## src/rtl/updown_counter_param.sv

```systemverilog
// Parametrised up/down counter with programmable modulus, parallel load, wrap or saturate
// mode, a zero-latency terminal-count output and sticky overflow/underflow flags.
module updown_counter_param #(
    parameter int unsigned WIDTH     = 8,
    parameter int unsigned MAX_COUNT = (1 << WIDTH) - 1,
    parameter bit          SATURATE  = 1'b0
) (
    input  logic             clk_i,
    input  logic             reset_i,
    input  logic             enable_i,
    input  logic             up_dn_i,
    input  logic             load_i,
    input  logic [WIDTH-1:0] load_value_i,
    input  logic             clear_flags_i,
    output logic [WIDTH-1:0] count_o,
    output logic             tc_o,
    output logic             ovf_sticky_o,
    output logic             unf_sticky_o
);

    localparam logic [WIDTH-1:0] MaxCnt = WIDTH'(MAX_COUNT);

    logic [WIDTH-1:0] count_q, count_d;
    logic             ovf_q, ovf_d;
    logic             unf_q, unf_d;
    logic             at_max, at_zero;
    logic             tc;

    assign at_max  = (count_q == MaxCnt);
    assign at_zero = (count_q == '0);

    // tc marks the edge on which a wrap or saturation happens, in either mode.
    assign tc = enable_i & ~load_i & ~reset_i &
                ((up_dn_i & at_max) | (~up_dn_i & at_zero));

    always_comb begin
        count_d = count_q;
        if (load_i) begin
            count_d = (load_value_i > MaxCnt) ? MaxCnt : load_value_i;
        end else if (enable_i) begin
            if (up_dn_i) begin
                if (at_max) begin
                    count_d = SATURATE ? MaxCnt : '0;
                end else begin
                    count_d = count_q + 1'b1;
                end
            end else begin
                if (at_zero) begin
                    count_d = SATURATE ? '0 : MaxCnt;
                end else begin
                    count_d = count_q - 1'b1;
                end
            end
        end
    end

    // A set on the same edge as clear_flags wins.
    always_comb begin
        ovf_d = ovf_q;
        unf_d = unf_q;
        if (clear_flags_i) begin
            ovf_d = 1'b0;
            unf_d = 1'b0;
        end
        if (tc & up_dn_i) begin
            ovf_d = 1'b1;
        end
        if (tc & ~up_dn_i) begin
            unf_d = 1'b1;
        end
    end

    always_ff @(posedge clk_i) begin
        if (reset_i) begin
            count_q <= '0;
            ovf_q   <= 1'b0;
            unf_q   <= 1'b0;
        end else begin
            count_q <= count_d;
            ovf_q   <= ovf_d;
            unf_q   <= unf_d;
        end
    end

    assign count_o      = count_q;
    assign tc_o         = tc;
    assign ovf_sticky_o = ovf_q;
    assign unf_sticky_o = unf_q;

endmodule

```

## config.mk

```make
export PLATFORM = ihp-sg13g2
export DESIGN_NAME = updown_counter_param
export DESIGN_NICKNAME = d
export VERILOG_FILES = /design/src/rtl/updown_counter_param.sv
export SDC_FILE = /design/constraint.sdc
export NUM_CORES = 1
export LEC_CHECK = 0
export ABC_AREA = 1
export BUFFER_PORTS_ARGS = -buffer_cell sg13g2_buf_2
export CAP_MARGIN = 25
export CORE_MARGIN = 25
export CORE_UTILIZATION = 30
export DETAILED_ROUTE_END_ITERATION = 10
export GPL_TIMING_DRIVEN = 0
export PLACE_DENSITY = 0.51
export SYNTH_ARGS = -nofsm -noshare
export SYNTH_HDL_FRONTEND = slang
export SYNTH_SLANG_ARGS = --single-unit
```

## constraint.sdc

```tcl
create_clock -name clk_i -period 1.2 [get_ports clk_i]
set_input_delay 0.18 -clock clk_i [delete_from_list [all_inputs] [get_ports clk_i]]
set_output_delay 0.18 -clock clk_i [all_outputs]
set_load 0.005 [all_outputs]
```

# After elaboration in Yosys (flattened, before gate mapping)
# Cells that the tools add are included.
[word_totals]
ff_bits = 10
in_bits = 14
output_inout_bits = 11
wordCells = 29
[op_classes]
addsub = 2
eq_ne = 1
n_mux = 8
bitwise = 11
n_reduce_logical = 4
[ops]
columns = ["cell", "n"]
rows = [
  ["two-way mux 8 bit", 5],
  ["adder 8 x 1 -> 8 bit (second input constant)", 1],
  ["equality test 8 bit (second input constant)", 1],
  ["zero test 8 bit", 1],
  ["subtractor 8 x 1 -> 8 bit (second input constant)", 1],
  ["AND 1 bit", 7],
  ["nonzero test 2 bit", 3],
  ["two-way mux 1 bit", 3],
  ["NOT 1 bit", 3],
  ["OR 1 bit", 1],
]

# Longest topological paths before layout
# Gate-level depths: netlist (run 1).
[depth]
depth_word = 6
depth_mapped = 8
mapped_depth_nobuf = 8

# Worst setup path after synthesis (run 1)
# OpenSTA, ideal clock, no wires.
[synth_path]
kind = "register -> register"
startpoint = "register count_q[2] (netlist: count_o[2])"
endpoint = "register ovf_q (netlist: ovf_sticky_o)"
t_arrival_ps = 743
t_required_ps = 1075
slack_ps = 332
stages_incl_launch_ff = 9
path_buffers = 0
path_cell_list = "dfrbpq_1 nand2_1 nor2_1 nand2_2 nand2_2 nand2_2 nor2b_2 nand2_1 a21oi_2"
[synth_between]
elab_chain_cells = 6
[synth_lines]
columns = ["element", "line", "source"]
rows = [
  ["start: declaration", "23", "logic [WIDTH-1:0] count_q, count_d;"],
  ["start signal: assignment", "79", "count_q <= count_d;"],
  ["equality test 8 bit or zero test 8 bit (tied branches)", "29, 30", ""],
  ["AND 1 bit", "34", "((up_dn_i & at_max) | (~up_dn_i & at_zero));"],
  ["OR 1 bit (*)", "34", ""],
  ["AND 1 bit (*)", "33", "assign tc = enable_i & ~load_i & ~reset_i &"],
  ["net tc_o", "16", "output logic tc_o,"],
  ["AND 1 bit (*)", "65", "if (tc & up_dn_i) begin"],
  ["two-way mux 1 bit or nonzero test 2 bit (tied branches)", "-", ""],
  ["end signal: assignment", "80", "ovf_q <= ovf_d;"],
  ["end: declaration", "24", "logic ovf_q, ovf_d;"],
]
# The timed path passes the listed nets; every way through them passes the cells marked *.
# A chain may end at the register's enable or synchronous reset.

# Worst setup path after layout (run 1)
[layout_path]
startpoint = "register count_q[0] (netlist: count_o[0])"
endpoint = "output tc_o"
[layout_between]
elab_chain_cells = 4
[layout_lines]
columns = ["element", "line"]
rows = [
  ["equality test 8 bit or zero test 8 bit (tied branches)", "29, 30"],
  ["AND 1 bit", "34"],
  ["OR 1 bit (*)", "34"],
  ["AND 1 bit (*)", "33"],
  ["end: declaration", "16"],
]
# Every way passes the cells marked *; elsewhere a longest branch is shown, timed or not.

==> results of run 1 <==
[synth_stat cells (2+ instances only)]
library cell,n,area (µm²)
a21oi_2,2,29.0
inv_1,7,38.1
o21ai_1,2,18.1
nand2_1,18,131
a22oi_1,6,65.1
nand2_2,5,54.4
inv_2,3,21.8
nor2_1,7,50.8
nand3_1,8,72.6
buf_1,2,14.5
xnor2_1,4,58.1
dfrbpq_1,10,490
a21oi_1,7,63.5
nor3_2,2,32.7
nor3_1,2,18.1
nor2_2,2,21.8
[cell type report]
class                           count  area share, %
Timing Repair Buffer               26           14.7
Inverter                           10           3.78
Clock buffer                        3           1.72
Tie cell                           10           4.59
Buffer                              2          0.917
Multi-Input combinational cell     70           42.9
Sequential cell                    10           31.4
[final timing paths]
kind | start | endpoint | slack [ps] | cells past startpoint
worst max-delay path | count_o[0] | tc_o | 100 | 6
worst min-delay path | clear_flags_i | unf_sticky_o | 220 | 4
worst max register to register | count_o[0] | unf_sticky_o | 290 | 7
worst min register to register | unf_sticky_o | unf_sticky_o | 320 | 2
[logic make-up after synthesis]
kind of cell	share of synthesized area (%)
AOI/OAI and AO/OA	16.2
xor gates and xnor gates	5.81
buffers and inverters	5.95
DFF	39.2
other	0.581
and+or+nand+nor	32.2
[state kept, by name, summed over array words and instances, names as in the netlist]
register,count
count_o,8
ovf_sticky_o,1
unf_sticky_o,1
[routing by layer]
metal   vias to the layer above  global-route usage, %  wire length (µm)
Metal5                        -                      0                 0
Metal4                        0                      0                62
Metal3                        6                   5.20              1310
Metal2                      278                   8.12              1570
Metal1                      383                      -                 -
[power by group through the flow]
stage / Clock, mW / Combinational [mW] / Sequential [mW]
after floorplan: 0 / 0.0678 / 0.491
after global placement: 0 / 0.112 / 0.493
after detailed placement: 0 / 0.116 / 0.494
after CTS: 0.131 / 0.116 / 0.485
after global routing: 0.141 / 0.130 / 0.491
final: 0.119 / 0.115 / 0.489
[tightest hold or removal path, cell delays in order]
cell     delay, ps
buf_2           50
inv_1           30
nand2_1         40
a21oi_2         50
[metrics by stage]
stage | cells | power, mW
3_5_place_dp | 128 | 0.610
3_3_place_gp | 126 | 0.605
5_1_grt | 131 | 0.762
2_1_floorplan | 102 | 0.558
4_1_cts | 131 | 0.733
6_report | 131 | 0.723
[what timing repair did]
item | in CTS | in global routing
endpoints found under the hold margin | 0 | 0
setup endpoints to repair | 0 | 1
resized for setup | 0 | 4
setup buffers | 0 | 0
==> key figures, run 1 <==
Routing
  • First-pass iteration count of the detailed router: 4
  • Vias after detailed routing: 667
  • DR vias/cell: 5.09
  • Total Wirelength: 2.95 mm
  • Antenna-violating nets left: 0
  • Initial DRC count: 66
  • DRC viols: 0
  • DR WL/cell: 22.5 µm

STA
  • Worst Tran Pin Value: 321 ps
  • Tmin final: 1100 ps
  • Setup WS post-layout: 103 ps
  • Pins over their fanout limit: 0
  • Max Slew Vio Count: 0
  • Highest clock rate: 0.911 GHz
  • Tcrit/Tclk final: 91.4%
  • Final hold vios: 0
  • Setup Skew: 3.93 ps
  • TNS Setup: 0 ps
  • Hold WS: 220 ps
  • Setup violations, final: 0
  • RSZ-0062 raised after global routing: false
  • Slew HR: 87.2%

Clock tree
  • Clk slew on worst S/H paths: 60 ps
  • H-tree levels: 1
  • TritonCTS clock tree: done
  • Clock Tree Root: buf_2
  • Worst-Skew Late Latency: 160 ps
  • Clock buffer depth: 2
  • CTS buffer count: 3
  • Clock sinks: 10
  • # hold bufs at CTS: 0

Cells and area
  • Multi-input gate area: 679 µm²
  • Most frequent cells in the layout: buf_2 (27), nand2_1 (18), tiehi (10)
  • Reg area: 497 µm²
  • Final Util: 41.0%
  • Final Instance Area: 0.00158 mm²
  • Filler cell count: 262
  • Share of cells above drive strength 1: 35.1%
  • Commonest non-fill, non-tap cell in the layout: buf_2
  • Synthesis-to-layout area growth: 26.6%
  • Total Nets Final: 147
  • N_diodes: 0

Die
  • Die area: 0.0131 mm²
  • Boundary pin count: 25
  • Tap cells: 0
  • Initial core utilization: 32.4%
  • Die H: 115 µm
  • CORE AREA: 0.00386 mm²
  • Std cell rows: 16
  • Die X: 115 µm

Yosys
  • Flop and latch count out of synthesis: 10
  • Primary FF master, synth: dfrbpq_1
  • Post-Syn Instances: 93
  • Avg Inst Size Synth: 13.4 µm²
  • Yosys cell types: 22
  • Post-Syn Area: 0.00125 mm²
  • Ys Warns: 1
  • Post-synthesis sequential area ratio: 39.2%

Power
  • P_sw: 0.148 mW
  • Pleak: 146 nW
  • Sequential share of power: 67.7%
  • Clock Power Share: 16.4%
  • Switching share of power: 20.5%
  • Pwr/cell area: 457 mW/mm²
  • Comb power frac: 15.9%
  • Internal Pwr Total: 0.574 mW
  • Peak VDD IR: 3.86 mV

Worst setup path
  • WP data arrival: 920 ps
  • Worst-path cell chain: nor3_2 > nand2_2 > nand2_2 > nand2_2 > nor2b_2 > buf_2
  • CP required: 1020 ps
  • Delay-heaviest family, CP: simple AND/OR/NAND/NOR gates
  • Crit path top cell by count: nand2_2
  • Critical Path Slowest Stage Cell: dfrbpq_2
  • CP max FO: 5
  • Critical Path Source Type: flop
  • CP Buf/Inv Count: 1
  • Max incr delay on CP: 220 ps
  • Critical Path End Type: output pin
  • Critical path type: flop to output pin

Placement
  • Area after DPL: 0.00155 mm²
  • Placer congestion estimate: 0.466
  • Post-DP HPWL: 2.41 mm
  • Port bufs: 24
  • Worst Setup Slack post-DPL: 200 ps

GRT
  • Initial antenna violation count: 0
  • First-pass GRT wire length: 4.35 mm
  • GRT overflow: 0
  • Largest net degree at the start of global routing: 9
  • Vias in the first global route: 659
  • Global Route Usage Sum: 3.24%

Worst hold path
  • Hold crit path type: primary input to flop

Outcome
  • Outcome: completed

Flow run
  • # Max-Cap Violations: 0
(Power assumes the default switching activity.)
==> run 2, diff against run 1 <==
--- a/config.mk
+++ b/config.mk
@@ -13,6 +13,8 @@
 export DETAILED_ROUTE_END_ITERATION = 10
 export GPL_TIMING_DRIVEN = 0
 export PLACE_DENSITY = 0.51
+export RECOVER_POWER = 50
+export SETUP_SLACK_MARGIN = 0.2
 export SYNTH_ARGS = -nofsm -noshare
 export SYNTH_HDL_FRONTEND = slang
 export SYNTH_SLANG_ARGS = --single-unit
==> key figures, run 2 (synthesized netlist as in run 1, its figures left out) <==
Outcome
  • Outcome: completed

Routing
  • DR WL/cell: 21.4 µm
  • First-pass iteration count of the detailed router: 4
  • Antenna-violating nets left: 0
  • DRC viols: 0
  • Initial DRC count: 38
  • DR vias/cell: 5.05
  • Vias after detailed routing: 752
  • Total Wirelength: 3.20 mm

GRT
  • Vias in the first global route: 719
  • Largest net degree at the start of global routing: 9
  • GRT overflow: 0
  • Initial antenna violation count: 0
  • Global Route Usage Sum: 3.44%
  • First-pass GRT wire length: 4.65 mm

Cells and area
  • Share of cells above drive strength 1: 28.2%
  • N_diodes: 0
  • Synthesis-to-layout area growth: 37.2%
  • Commonest non-fill, non-tap cell in the layout: buf_1
  • Number of flip-flops in the largest register: 8
  • Total Nets Final: 165
  • Final Instance Area: 0.00171 mm²
  • Most frequent cells in the layout: buf_1 (27), buf_2 (22), nand2_1 (17)

Clock tree
  • Worst-Skew Late Latency: 170 ps
  • H-tree levels: 1
  • CTS buffer count: 3
  • Clock Tree Root: buf_2
  • Clk slew on worst S/H paths: 60 ps
  • Clock buffer depth: 2
  • TritonCTS clock tree: done
  • Clock sinks: 10

Worst setup path
  • CP max FO: 3
  • CP required: 1020 ps
  • Critical path destination: tc_o
  • Reg2reg start: count_o[1]
  • Worst reg2reg path depth: 9
  • Critical Path Source Type: flop
  • Critical path type: flop to output pin
  • WP data arrival: 830 ps
  • Worst R2R End: count_o[3]
  • Worst reg2reg setup slack: 240 ps
  • Start point of the critical path: count_o[1]
  • Critical Path End Type: output pin

STA
  • Pins over their fanout limit: 0
  • TNS Setup: 0 ps
  • Tcrit/Tclk final: 84.5%
  • Setup Skew: 3.51 ps
  • Setup WS post-layout: 186 ps
  • Worst Tran Pin Value: 326 ps
  • Tmin final: 1010 ps
  • RSZ-0062 raised after global routing: true
  • Max Slew Vio Count: 0
  • Final hold vios: 0
  • Slew HR: 87.0%
  • Setup violations, final: 0
  • Highest clock rate: 0.986 GHz

Die
  • Std cell rows: 16
  • Boundary pin count: 25
  • Die H: 115 µm
  • Initial core utilization: 32.4%
  • Die X: 115 µm
  • CORE AREA: 0.00386 mm²
  • Die area: 0.0131 mm²
  • Tap cells: 0

Placement
  • Worst Setup Slack post-DPL: 200 ps
  • Placer congestion estimate: 0.466
  • Post-DP HPWL: 2.41 mm
  • Port bufs: 24
  • Area after DPL: 0.00155 mm²

Power
  • Pleak: 137 nW
  • Pwr/cell area: 432 mW/mm²
  • Peak VDD IR: 3.84 mV

Flow run
  • # Max-Cap Violations: 0

Worst hold path
  • Hold crit path type: primary input to flop
[run 2: cell types whose count changed in the layout (fill, tap and decap cells not counted)]
cell,change
buf_1,+23
buf_2,-5
dfrbpq_1,+2
dfrbpq_2,-2
nand2_1,-1
nand2_2,+1
nor2_1,-1
nor2_2,+1
nor3_1,-1
nor3_2,+1
[run 2: timing repair]
item,4_1_cts,5_1_grt
hold buffers,0,0
endpoints found under the setup margin,1,4
gates resized for setup,8,2
hold endpoints to repair,0,0
pin swaps,3,3
gates cloned,0,0
setup buffers,13,5
[run 2: where the power goes]
group          switching (mW)  internal, mW
Combinational          0.0744        0.0616
Sequential             0.0119         0.471
Clock                  0.0730        0.0499
Total                   0.159         0.582
[run 2: worst max-delay path, cell delays in order (launching register included)]
cell	delay, ps
dfrbpq_1	220
nand2_2	70
nor2_2	80
nand2_2	50
nand2_2	40
nand2_2	50
nor2b_2	50
buf_2	90
[run 2: stage by stage]
stage | total power, mW | util, % | hold WS [ps] | instances
after floorplan | 0.558 | - | 296 | 102
final | 0.741 | 44.4 | 214 | 149
after detailed placement | 0.610 | 40.1 | 304 | 128
after global placement | 0.605 | 39.7 | 302 | 126
after CTS | 0.750 | 43.8 | 206 | 144
after global routing | 0.778 | 44.4 | 216 | 149
[run 2: how the worst min path moves through the flow]
| stage | startpoint | to | slack [ps] | cells after the start |
|---|---|---|---|---|
| floorplan | up_dn_i | ovf_sticky_o | 300 | 2 |
| global placement | ovf_sticky_o | ovf_sticky_o | 300 | 2 |
| detailed placement | ovf_sticky_o | ovf_sticky_o | 300 | 2 |
| CTS | clear_flags_i | unf_sticky_o | 210 | 4 |
| global route | clear_flags_i | unf_sticky_o | 220 | 4 |
| finish | clear_flags_i | unf_sticky_o | 210 | 4 |
[run 2: final cells by class]
type                    instances  area (µm²)
flip-flops and latches         10         494
fillers                       260        2150
repair buffers                 44         354
multi-input cells              70         693
inverters                      10        59.9
plain buffers                   2        14.5
tie cells                      10        72.6
clock buffers                   3        27.2
[run 2: layer usage]
metal | GRT usage (%) | vias to the layer above | routed length [µm]
Metal5 | 0 | - | 0
Metal4 | 0 | 0 | 22
Metal3 | 5.39 | 8 | 1360
Metal2 | 8.75 | 323 | 1810
Metal1 | - | 421 | -
==> run 3, diff against run 2 <==
==> constraint.sdc (replaced) <==
create_clock -name clk_i -period 1 [get_ports clk_i]
set_input_delay 0.15 -clock clk_i [delete_from_list [all_inputs] [get_ports clk_i]]
set_output_delay 0.15 -clock clk_i [all_outputs]
set_load 0.005 [all_outputs]
==> key figures, run 3 (synthesized netlist as in run 1, its figures left out) <==
Power
  • Peak VDD IR: 5.08 mV
  • Pwr/cell area: 526 mW/mm²
  • P_sw: 0.204 mW
  • Comb power frac: 18.7%
  • Pleak: 133 nW
  • Sequential share of power: 63.2%
  • Internal Pwr Total: 0.720 mW
  • Clock Power Share: 18.2%
  • Switching share of power: 22.1%

Die
  • Die area: 0.0131 mm²
  • Die H: 115 µm
  • Initial core utilization: 32.4%
  • CORE AREA: 0.00386 mm²
  • Boundary pin count: 25
  • Tap cells: 0
  • Die X: 115 µm
  • Std cell rows: 16

Placement
  • Worst Setup Slack post-DPL: 24.4 ps
  • Post-DP HPWL: 2.37 mm
  • Placer congestion estimate: 0.466
  • Cells after DPL: 128
  • Port bufs: 24
  • Area after DPL: 0.00157 mm²

STA
  • Setup violations, final: 5
  • Setup Skew: 7.18 ps
  • Final hold vios: 0
  • Max Slew Vio Count: 0
  • Highest clock rate: 0.961 GHz
  • Setup WS post-layout: -40.8 ps
  • Tcrit/Tclk final: 104%
  • RSZ-0062 raised after global routing: true
  • Tmin final: 1040 ps
  • Slew HR: 87.3%
  • TNS Setup: -117 ps
  • Hold WS: 191 ps
  • Worst Tran Pin Value: 319 ps
  • Pins over their fanout limit: 0

GRT
  • Routing usage on Metal2: 8.64%
  • Metal4 Usage GRT: 0%
  • First-pass GRT wire length: 4.77 mm
  • Initial antenna violation count: 0
  • Vias in the first global route: 736
  • Global Route Usage Sum: 3.41%
  • Most Crowded Layer GR: Metal2
  • Largest net degree at the start of global routing: 9
  • GR Layer Usage Metal3: 5.39%
  • GRT overflow: 0

Clock tree
  • Clock buffer depth: 2
  • TritonCTS clock tree: done
  • Clock sinks: 10
  • H-tree levels: 1
  • Clock Tree Root: buf_2
  • CTS buffer count: 3
  • # hold bufs at CTS: 0
  • Worst-Skew Late Latency: 170 ps
  • Clk slew on worst S/H paths: 70 ps

Worst hold path
  • Hold crit path type: primary input to flop
  • Worst hold endpoint: ovf_sticky_o
  • Hold_sp: clear_flags_i
  • Hold path depth: 4

Cells and area
  • Final Instance Area: 0.00176 mm²
  • Share of cells above drive strength 1: 37.8%
  • Non-filler cells, final: 148
  • Total Nets Final: 163
  • N_diodes: 0
  • Synthesis-to-layout area growth: 40.6%
  • Commonest non-fill, non-tap cell in the layout: buf_2
  • Filler cell count: 269
  • Number of flip-flops in the largest register: 8
  • Most frequent cells in the layout: buf_2 (28), buf_1 (19), nand2_1 (12)

Worst setup path
  • Reg2reg start: count_o[1]
  • Worst reg2reg path depth: 10
  • Worst-path cell chain: buf_2 > nor3_2 > nand2_2 > nand2_2 > nand2_2 > nor2b_2 > buf_2
  • Worst reg2reg setup slack: -20 ps
  • Critical path type: flop to output pin
  • Critical Path Source Type: flop
  • Critical Path End Type: output pin
  • Delay-heaviest family, CP: simple AND/OR/NAND/NOR gates
  • CP Buf/Inv Count: 2
  • Worst R2R End: count_o[6]
  • CP max FO: 4
  • Crit path top cell by count: nand2_2
  • WP data arrival: 890 ps
  • Max incr delay on CP: 210 ps
  • Critical Path Slowest Stage Cell: dfrbpq_2
  • Instance count on the critical path: 7
  • CP required: 850 ps

Routing
  • Antenna-violating nets left: 0
  • DR vias/cell: 4.91
  • Total Wirelength: 3.08 mm
  • DR WL/cell: 20.8 µm
  • Vias after detailed routing: 726
  • Initial DRC count: 44
  • DRC viols: 0
  • First-pass iteration count of the detailed router: 4

Outcome
  • Outcome: finished, violations left
  • Violated checks: negative setup slack

Flow run
  • # Max-Cap Violations: 0
## run 3: changes by cell type in the layout (fill, tap and decap cells not counted)
cell / delta
nand2_1: -5
dfrbpq_1: -1
nand2_2: +5
buf_2: +6
buf_8: +1
buf_1: -8
dfrbpq_2: +1
nor2_2: +1
nor2_1: -1
## run 3: worst reg2reg max path: stages, from the launching register on
cell and delay (ps):
dfrbpq_2 210, buf_2 80, nor3_2 120, nand2_2 70, nand2_2 40, buf_2 80, buf_8 70, buf_1 60
nand3_1 60, nand3_1 60, a21oi_1 60
## run 3: power groups by stage
stage	Sequential (mW)	Clock [mW]	Combinational, mW
4_1_cts	0.585	0.173	0.161
2_1_floorplan	0.593	0	0.0828
5_1_grt	0.585	0.192	0.193
3_5_place_dp	0.597	0	0.140
3_3_place_gp	0.596	0	0.136
6_report	0.584	0.168	0.172
## run 3: stage by stage
step | power (mW) | util, %
global placement | 0.732 | 40.2
floorplan | 0.676 | -
detailed placement | 0.737 | 40.6
CTS | 0.920 | 44.0
finish | 0.924 | 45.5
global route | 0.971 | 45.5
## run 3: layout make-up
| cell class | count | area, µm² | share of cell area [%] |
|---|---|---|---|
| Tie cell | 10 | 72.6 | 4.13 |
| Clock buffer | 4 | 34.5 | 1.96 |
| Sequential cell | 10 | 495 | 28.2 |
| Inverter | 10 | 59.9 | 3.41 |
| Timing Repair Buffer | 42 | 367 | 20.8 |
| Buffer | 2 | 14.5 | 0.826 |
| Multi-Input combinational cell | 70 | 715 | 40.7 |
## run 3: timing repair
item                       CTS  global route
resized for setup            4             8
setup buffers               10             6
setup endpoints to repair    8            10
hold endpoints to repair     0             0
pin swaps                    4             4
gates cloned                 0             0
## run 3: routing by layer
| layer | part of all wire, % | wire (µm) |
|---|---|---|
| Metal5 | 0 | 0 |
| Metal4 | 1.1 | 35 |
| Metal3 | 43 | 1330 |
| Metal2 | 56 | 1710 |
## run 3: how the worst max path moves through the flow
stage / from / slack [ps] / endpoint
global placement: up_dn_i / 40 / unf_sticky_o
CTS: count_o[1] / -20 / tc_o
finish: count_o[1] / -40 / tc_o
floorplan: count_o[1] / 170 / ovf_sticky_o
detailed placement: up_dn_i / 20 / unf_sticky_o
global route: count_o[1] / -130 / tc_o
